### config.mk
export PLATFORM = asap7
export DESIGN_NAME = x2050roar_seq
export DESIGN_NICKNAME = d
export VERILOG_FILES = /design/src/rtl/x2050roar_seq.sv
export SDC_FILE = /design/constraint.sdc
export NUM_CORES = 1
export LEC_CHECK = 0
export BUFFER_PORTS_ARGS = -buffer_cell BUFx2_ASAP7_75t_R
export CAP_MARGIN = 20
export CORE_MARGIN = 1
export CORE_UTILIZATION = 55
export CORNER = WC
export DETAILED_ROUTE_END_ITERATION = 16
export HOLD_SLACK_MARGIN = 6.0
export PLACE_DENSITY = 0.77
export SYNTH_ARGS = -nofsm -noshare
export SYNTH_HDL_FRONTEND = slang
export SYNTH_SLANG_ARGS = --single-unit
### constraint.sdc
# times in ps, capacitances in fF
create_clock -name i_clk -period 850 [get_ports i_clk]
set_input_delay 255 -clock i_clk [delete_from_list [all_inputs] [get_ports i_clk]]
set_output_delay 255 -clock i_clk [all_outputs]
set_load 5 [all_outputs]
### src/rtl/x2050roar_seq.sv
// ROS address sequencer: ROAR, break-in backup, routine-entry queue, ROSDR.
// Optional ROS parity checking is enabled by defining X2050_ROS_PARITY_EN.
module x2050roar_seq #(
    parameter int AW = 13,
    parameter int RW = 19,
    parameter int DEPTH = 4,
    parameter logic [AW-1:0] ROAR_INIT = '0
) (
    input  logic          i_clk,
    input  logic          i_reset,
    input  logic          i_ros_clock_on,
    input  logic [AW-1:0] i_next_addr,
    input  logic          i_gate_break_routine,
    input  logic          i_save_r,
    input  logic          i_break_out,
    input  logic          i_rtn_push,
    input  logic [AW-1:0] i_rtn_addr,
    output logic          o_routine_request,
    output logic          o_rtn_full,
    output logic [AW-1:0] o_ros_addr,
    input  logic [RW-1:0] i_ros_data,
`ifdef X2050_ROS_PARITY_EN
    input  logic          i_ros_par,
`endif
    output logic [AW-1:0] o_roar,
    output logic [AW-1:0] o_roar_backup,
    output logic [RW-1:0] o_rosdr,
    output logic [2:0]    o_err,
    output logic          o_par_err
);

    localparam int IW = $clog2(DEPTH);
    localparam logic [IW:0] FULL_CNT = (IW+1)'(DEPTH);

    logic [AW-1:0] roar;
    logic [AW-1:0] roar_inc;
    logic [AW-1:0] backup;
    logic          backup_valid;
    logic [AW-1:0] q_mem [DEPTH];
    logic [AW-1:0] head_addr;
    logic [IW-1:0] head;
    logic [IW-1:0] tail;
    logic [IW:0]   count;
    logic [IW:0]   count_next;
    logic [RW-1:0] sense;
    logic [2:0]    err;
    logic [2:0]    err_set;
    logic          q_empty;
    logic          q_full;
    logic          pop;
    logic          push_ok;
    logic          take_break;

    always_comb begin
        roar_inc   = roar + 1'b1;
        head_addr  = q_mem[head];
        q_empty    = (count == '0);
        q_full     = (count == FULL_CNT);
        // A same-cycle save_r wins over break_out, as does a gate.
        take_break = i_break_out && !i_gate_break_routine && !i_save_r;

        o_ros_addr = i_next_addr;
        if (i_reset)
            o_ros_addr = ROAR_INIT;
        else if (i_gate_break_routine)
            o_ros_addr = q_empty ? roar_inc : head_addr;
        else if (take_break)
            o_ros_addr = backup_valid ? backup : roar_inc;

        pop        = i_ros_clock_on && i_gate_break_routine && !q_empty;
        push_ok    = i_rtn_push && (!q_full || pop);
        count_next = count + (IW+1)'(push_ok) - (IW+1)'(pop);

        err_set    = '0;
        err_set[0] = i_rtn_push && q_full && !pop;
        err_set[1] = i_gate_break_routine && q_empty;
        err_set[2] = i_break_out && !i_gate_break_routine
                     && (i_save_r || !backup_valid);
    end

    always_ff @(posedge i_clk) begin
        if (i_reset) begin
            roar              <= ROAR_INIT;
            backup            <= '0;
            backup_valid      <= 1'b0;
            head              <= '0;
            tail              <= '0;
            count             <= '0;
            sense             <= '0;
            o_routine_request <= 1'b0;
            o_rtn_full        <= 1'b0;
            err               <= '0;
        end else begin
            // Pushes are accepted even while the ROS clock is stopped.
            if (push_ok) begin
                q_mem[tail] <= i_rtn_addr;
                tail        <= tail + 1'b1;
            end
            if (pop)
                head <= head + 1'b1;
            count             <= count_next;
            o_routine_request <= (count_next != '0);
            o_rtn_full        <= (count_next == FULL_CNT);
            if (i_ros_clock_on) begin
                roar  <= o_ros_addr;
                sense <= i_ros_data;
                err   <= err | err_set;
                if (i_save_r) begin
                    backup       <= roar;
                    backup_valid <= 1'b1;
                end else if (take_break) begin
                    backup_valid <= 1'b0;
                end
            end
        end
    end

`ifdef X2050_ROS_PARITY_EN
    logic par_err;

    // Odd parity over the word being latched; save cycles carry a blank word.
    always_ff @(posedge i_clk) begin
        if (i_reset)
            par_err <= 1'b0;
        else if (i_ros_clock_on && !i_save_r && !(^{i_ros_data, i_ros_par}))
            par_err <= 1'b1;
    end

    assign o_par_err = par_err;
`else
    assign o_par_err = 1'b0;
`endif

    assign o_roar        = roar;
    assign o_roar_backup = backup;
    assign o_rosdr       = i_save_r ? '0 : sense;
    assign o_err         = err;

endmodule

==> results_dict.tcl, run 1 <==
set metrics [dict create \
    fin_tns_setup_ps 0 \
    synth_fp_nets 756 \
    row_count 46 \
    synthFlopType "DFFHQNx1" \
    cts_max_level 3 \
    route.layer.m2.wl_um 659 \
    cp.required_ps 595 \
    clk_path_buf_depth 2 \
    m4_length_um 174 \
    outcome "complete, no violations" \
    drv_cap 0 \
    core_region_area_sq_um 156 \
    setup_viol 0 \
    clk_latency_ps 103 \
    ys_warn_count 1 \
    wl_m3_um 837 \
    ir_worst_vdd_v 0.00147 \
    die_h_um 14.6 \
    diodes 0 \
    tightest_slew_ps 182 \
    grt_overflow 0 \
    drive_above_1_share 0.445 \
    dieArea_sq_um 213 \
    grt_max_degree 39 \
    fmax_ghz 1.20 \
    critPathKind "reg2out" \
    gp_congestion 0.556 \
    grt_util_all_layers 0.0998 \
    finClkSkew_ps 8.21 \
    drt_iter0_drc 158 \
    arrival_ps 579 \
    totalPowerFinal_mw 0.477 \
    synthArstFlopShare 0 \
    finalHoldViolCount 0 \
    cts_root_buf "BUFx4" \
    netlist_area_sq_um 87.4 \
    die_w_um 14.6 \
    crit_fanout 7 \
    dpl.hpwl_mm 1.31 \
    highest_layer "M5" \
    slowest_stage "DFFHQNx1" \
    yosysSeqAreaShare 0.374 \
    place.port_buffers 114 \
    rsz0062_at_grt "no" \
    vias_per_cell 7.21 \
    synth.distinct_cells 32 \
    nets 827 \
    final_antenna_net_count 0 \
    clkSinkCount 112 \
    slew-limit-headroom 0.433 \
    slew_viol_final 0 \
    grt_pass1_vias 5767 \
    vias 6282 \
    firstDrtPassIters 4 \
    hold_path_class "reg2reg" \
    start_util 0.560 \
    postSynthCellCount 703 \
    crit_path_end_kind "output port" \
    cp-start-kind "flop" \
    power_leakage_nw 1130 \
    areaGrowthSynthToFinish_pct 11.5 \
    cp_cell_sequence "OR4x1 > OR4x2 > OR3x1 > OA211x2 > OA21x2 > BUFx2" \
    post-route-drc-count 0 \
    synth.avg_cell_area_sq_um 0.124 \
    ys_ff_latch 112 \
    fin_crit_ps 834 \
    cts-buffers-inserted 9 \
    power_density_mw_per_mm2 4890 \
    wl_mm 1.76 \
    fin_crit_sh 0.981 \
    wl_per_cell_um 2.02 \
    io-pin-count 116 \
    cp_slowest_stage_delay_ps 121 \
    cts_tree "done" \
    path_clk_slew_ps 51 \
    grt_pass1_wl_mm 2.77 \
]
[area by class of cell]
cell class                      count  area (sq um)
Multi-Input combinational cell    435          45.4
Clock inverter                      6          1.27
Sequential cell                   112          32.7
Fill cell                         828          58.8
Tie cell                            1        0.0437
Clock buffer                       10          1.36
Inverter                           72          3.19
Timing Repair Buffer              143          10.9
Tap cell                           92          2.68
[flip-flops by register name, summed over array words and instances (netlist names), named ones only]
register           count
o_roar                13
sense                 19
count                  3
o_err                  3
q_mem                 52
o_rtn_full             1
o_roar_backup         13
head                   2
backup_valid           1
o_routine_request      1
tail                   2
[critical path: cells and delay by family, from the launching register on]
kind,cells,cell delay (ps)
and+or+nand+nor,3,217
buffers and inverters,1,42
DFF,1,121
AOI/OAI and AO/OA,2,97
[stage by stage]
step / setup WS, ps / std cells / util / instance area [sq um] / hold WS (ps)
floorplan: 50.3 / 703 / - / 87.4 / 76.2
global placement: 25.5 / 850 / 0.604 / 94.4 / 78.8
detailed placement: 23.9 / 850 / 0.604 / 94.4 / 80.1
CTS: 7.15 / 866 / 0.621 / 97.0 / 79.9
global route: 1.53 / 871 / 0.624 / 97.5 / 83.5
finish: 16.2 / 871 / 0.624 / 97.5 / 79.0
[per-layer routing]
| metal | GRT usage | up-vias |
|---|---|---|
| M1 | - | 2472 |
| M2 | 0.226 | 3333 |
| M3 | 0.197 | 382 |
| M4 | 0.0279 | 95 |
| M5 | 0.0359 | 0 |
| M6 | 0 | 0 |
| M7 | 0 | - |
[report_power, final]
part           switching [mW]  internal (mW)
clock network          0.0450         0.0287
registers              0.0275          0.181
logic                  0.0904          0.103
total                   0.163          0.313
[cells in the mapped netlist, types with 5 or more instances]
cell type	instances	area (sq um)
OR5x1	5	0.583
AND4x1	6	0.612
OR3x1	11	0.962
OA31x2	15	3.28
DFFHQNx1	112	32.7
BUFx2	78	5.69
AO21x1	40	3.50
AO221x1	5	0.729
INVx1	72	3.15
OA211x2	72	8.40
XNOR2x2	8	1.28
OAI21x1	10	1.17
AND3x1	8	0.700
AND2x2	22	1.92
NOR2x1	55	4.81
NAND2x1	96	8.40
OA21x2	60	6.12
[cells by family (layout without fill, tap and decap cells)]
logic type | Yosys count | count (layout) | synth area share
simple gates | 211 | 211 | 0.216
buf+inv | 155 | 231 | 0.107
xor+xnor | 10 | 10 | 0.0185
flops | 112 | 112 | 0.374
fa+ha+maj | 1 | 1 | 0.00233
other cells | 1 | 1 | 0.000500
compound gates | 213 | 213 | 0.282
[cell usage in the layout (no fill, tap or decap), drive strengths merged, types with 2 or more instances in the layout]
cell,Yosys,final
AO21,40,40
OR5,5,5
AND2,22,22
BUF,83,153
AOI21,3,3
AND3,8,8
OR4,4,4
AND4,6,6
NOR2,55,55
OA31,15,15
INV,72,75
AO221,5,5
OA211,72,72
OAI21,10,10
CKINVDC,0,3
NAND2,96,96
XNOR2,9,9
OA21,60,60
AO22,3,3
DFFHQN,112,112
OR3,11,11
OR2,2,2
AO32,3,3
[worst paths after layout]
path,to,slack [ps],cells past startpoint,from
setup reg to reg,o_rtn_full,275,10,count[2]
hold reg to reg,o_err[2],79,1,o_err[2]
setup / recovery,o_ros_addr[11],16,6,o_roar[0]
hold / removal,o_err[2],79,1,o_err[2]
[timing repair]
item                                    in CTS  in global routing
hold buffers                                 0                  0
resized for setup                            0                  3
setup buffers                                0                  5
endpoints found under the setup margin       0                  7
No activity file was read; power rests on OpenSTA's default activity.
==> run 2, diff against run 1 <==
==> config.mk (replaced) <==
export PLATFORM = asap7
export DESIGN_NAME = x2050roar_seq
export DESIGN_NICKNAME = d
export VERILOG_FILES = /design/src/rtl/x2050roar_seq.sv
export SDC_FILE = /design/constraint.sdc
export NUM_CORES = 1
export LEC_CHECK = 0
export CAP_MARGIN = 20
export CORE_MARGIN = 1
export CORE_UTILIZATION = 55
export CORNER = WC
export DETAILED_ROUTE_END_ITERATION = 16
export DONT_BUFFER_PORTS = 1
export HOLD_SLACK_MARGIN = 6.0
export PLACE_DENSITY = 0.71
export SKIP_LAST_GASP = 1
export SYNTH_ARGS = -nofsm -noshare
export SYNTH_HDL_FRONTEND = slang
export SYNTH_SLANG_ARGS = --single-unit
==> results_dict.tcl, run 2 (synthesis gave the netlist of run 1 again) <==
set metrics [dict create \
    wl_m3_um 757 \
    die_h_um 14.6 \
    die_w_um 14.6 \
    dieArea_sq_um 213 \
    place.port_buffers 0 \
    cp-start-kind "flop" \
    p_comb_frac 0.390 \
    areaGrowthSynthToFinish_pct 0.000343 \
    diodes 0 \
    reg_top3 "q_mem (52), sense (19)" \
    cts_root_buf "BUFx4" \
    p_sw_mw 0.154 \
    seqPwrFrac 0.455 \
    row_count 46 \
    fmax_ghz 1.21 \
    crit_top_cell "OR4x1" \
    cts_max_level 3 \
    hold_path_class "reg2reg" \
    firstDrtPassIters 4 \
    drv_cap 0 \
    route.layer.m2.wl_um 652 \
    path_buf_inv 0 \
    path_clk_slew_ps 52 \
    grt_pass1_wl_mm 2.67 \
    grt_max_degree 37 \
    dpl.hpwl_mm 1.25 \
    dp_slack_ps 72.1 \
    stdcell_count 745 \
    cp_slowest_stage_delay_ps 110 \
    fin_tns_setup_ps 0 \
    outcome "complete, no violations" \
    ir_worst_vdd_v 0.00165 \
    ff2ff_setup_slack_ps 260 \
    switching_share 0.335 \
    layout.cells.most_common "DFFHQNx1" \
    tightest_slew_ps 241 \
    clk_latency_ps 102 \
    post-route-drc-count 0 \
    regMostFlops "q_mem" \
    slew-limit-headroom 0.246 \
    wl_per_cell_um 2.31 \
    vias_per_cell 7.63 \
    totalPowerFinal_mw 0.459 \
    power_leakage_nw 949 \
    wl_mm 1.72 \
    slowest_stage "DFFHQNx1" \
    rsz0062_at_grt "no" \
    vias 5688 \
    core_region_area_sq_um 156 \
    finClkSkew_ps 9.14 \
    gp_congestion 0.580 \
    critPathKind "reg2out" \
    final_antenna_net_count 0 \
    drt_iter0_drc 120 \
    crit_fanout 7 \
    setup_viol 0 \
    fin_crit_sh 0.973 \
    cts-buffers-inserted 9 \
    io-pin-count 116 \
    grt_util_all_layers 0.0987 \
    cp.required_ps 595 \
    crit_path_end_kind "output port" \
    final_cell_mix "111 x DFFHQNx1, 96 x NAND2x1, 72 x OA211x2" \
    power_frac_clock 0.156 \
    arrival_ps 572 \
    finalHoldViolCount 0 \
    nets 702 \
    power_density_mw_per_mm2 5250 \
    clk_path_buf_depth 2 \
    m4_length_um 217 \
    intPower_mw 0.304 \
    placed_cells 727 \
    fin_crit_ps 827 \
    cts_tree "done" \
    n_fill_cell 799 \
    grt_pass1_vias 5132 \
    grt_overflow 0 \
    drive_above_1_share 0.334 \
    clkSinkCount 112 \
    cp_cell_sequence "OR4x1 > OR4x1 > OR3x1 > OA211x2 > OA21x2" \
    start_util 0.560 \
    largest_reg_flops 52 \
    path_delay_family "simple AND/OR/NAND/NOR gates" \
    fin_ws_ps 22.6 \
    slew_viol_final 0 \
]
[run 2: cell types whose count changed in the layout (fill, tap and decap cells not counted), sizes merged]
| cell | before | now |
|---|---|---|
| CKINVDC | 3 | 1 |
| BUF | 153 | 31 |
| INV | 75 | 73 |
[run 2: per-stage QoR]
step / util / hold WS (ps) / area (sq um)
finish: 0.560 / 77.9 / 87.4
global route: 0.560 / 81.8 / 87.4
CTS: 0.558 / 78.1 / 87.2
detailed placement: 0.544 / 77.7 / 85.1
global placement: 0.544 / 77.8 / 85.1
floorplan: - / 76.2 / 87.4
[run 2: layout make-up]
cell class                      count  area (sq um)  area share
Clock inverter                      2         0.423     0.00484
Clock buffer                       13          1.71      0.0195
Timing Repair Buffer               18          1.39      0.0158
Sequential cell                   112          32.7       0.374
Tie cell                            1        0.0437    0.000500
Multi-Input combinational cell    435          45.3       0.519
Inverter                           72          3.18      0.0364
Tap cell                           92          2.68      0.0307
[run 2: worst paths after layout]
check	startpoint	end	cells past startpoint
setup / recovery	o_roar[3]	o_ros_addr[11]	5
hold reg to reg	o_err[2]	o_err[2]	1
setup reg to reg	count[2]	o_rtn_full	10
hold / removal	o_err[2]	o_err[2]	1
[run 2: layer usage]
layer | up-vias | part of all wire | global-route usage
M6 | 0 | 0 | 0
M1 | 2222 | - | -
M7 | - | 0 | 0
M4 | 79 | 0.13 | 0.0387
M2 | 3009 | 0.38 | 0.225
M5 | 0 | 0.054 | 0.0390
M3 | 378 | 0.44 | 0.182
[run 2: power by group through the flow]
stage | sequential, mW | combinational (mW) | clock [mW]
2_1_floorplan | 0.211 | 0.168 | 0
3_3_place_gp | 0.214 | 0.176 | 0
3_5_place_dp | 0.214 | 0.178 | 0
4_1_cts | 0.209 | 0.178 | 0.0720
5_1_grt | 0.211 | 0.188 | 0.0756
6_report | 0.209 | 0.179 | 0.0714
[run 2: repair_timing]
action,in CTS,in global routing
gates resized for setup,1,0
setup buffers,0,3
hold buffers,0,0
endpoints found under the setup margin,3,2
pin swaps,0,0
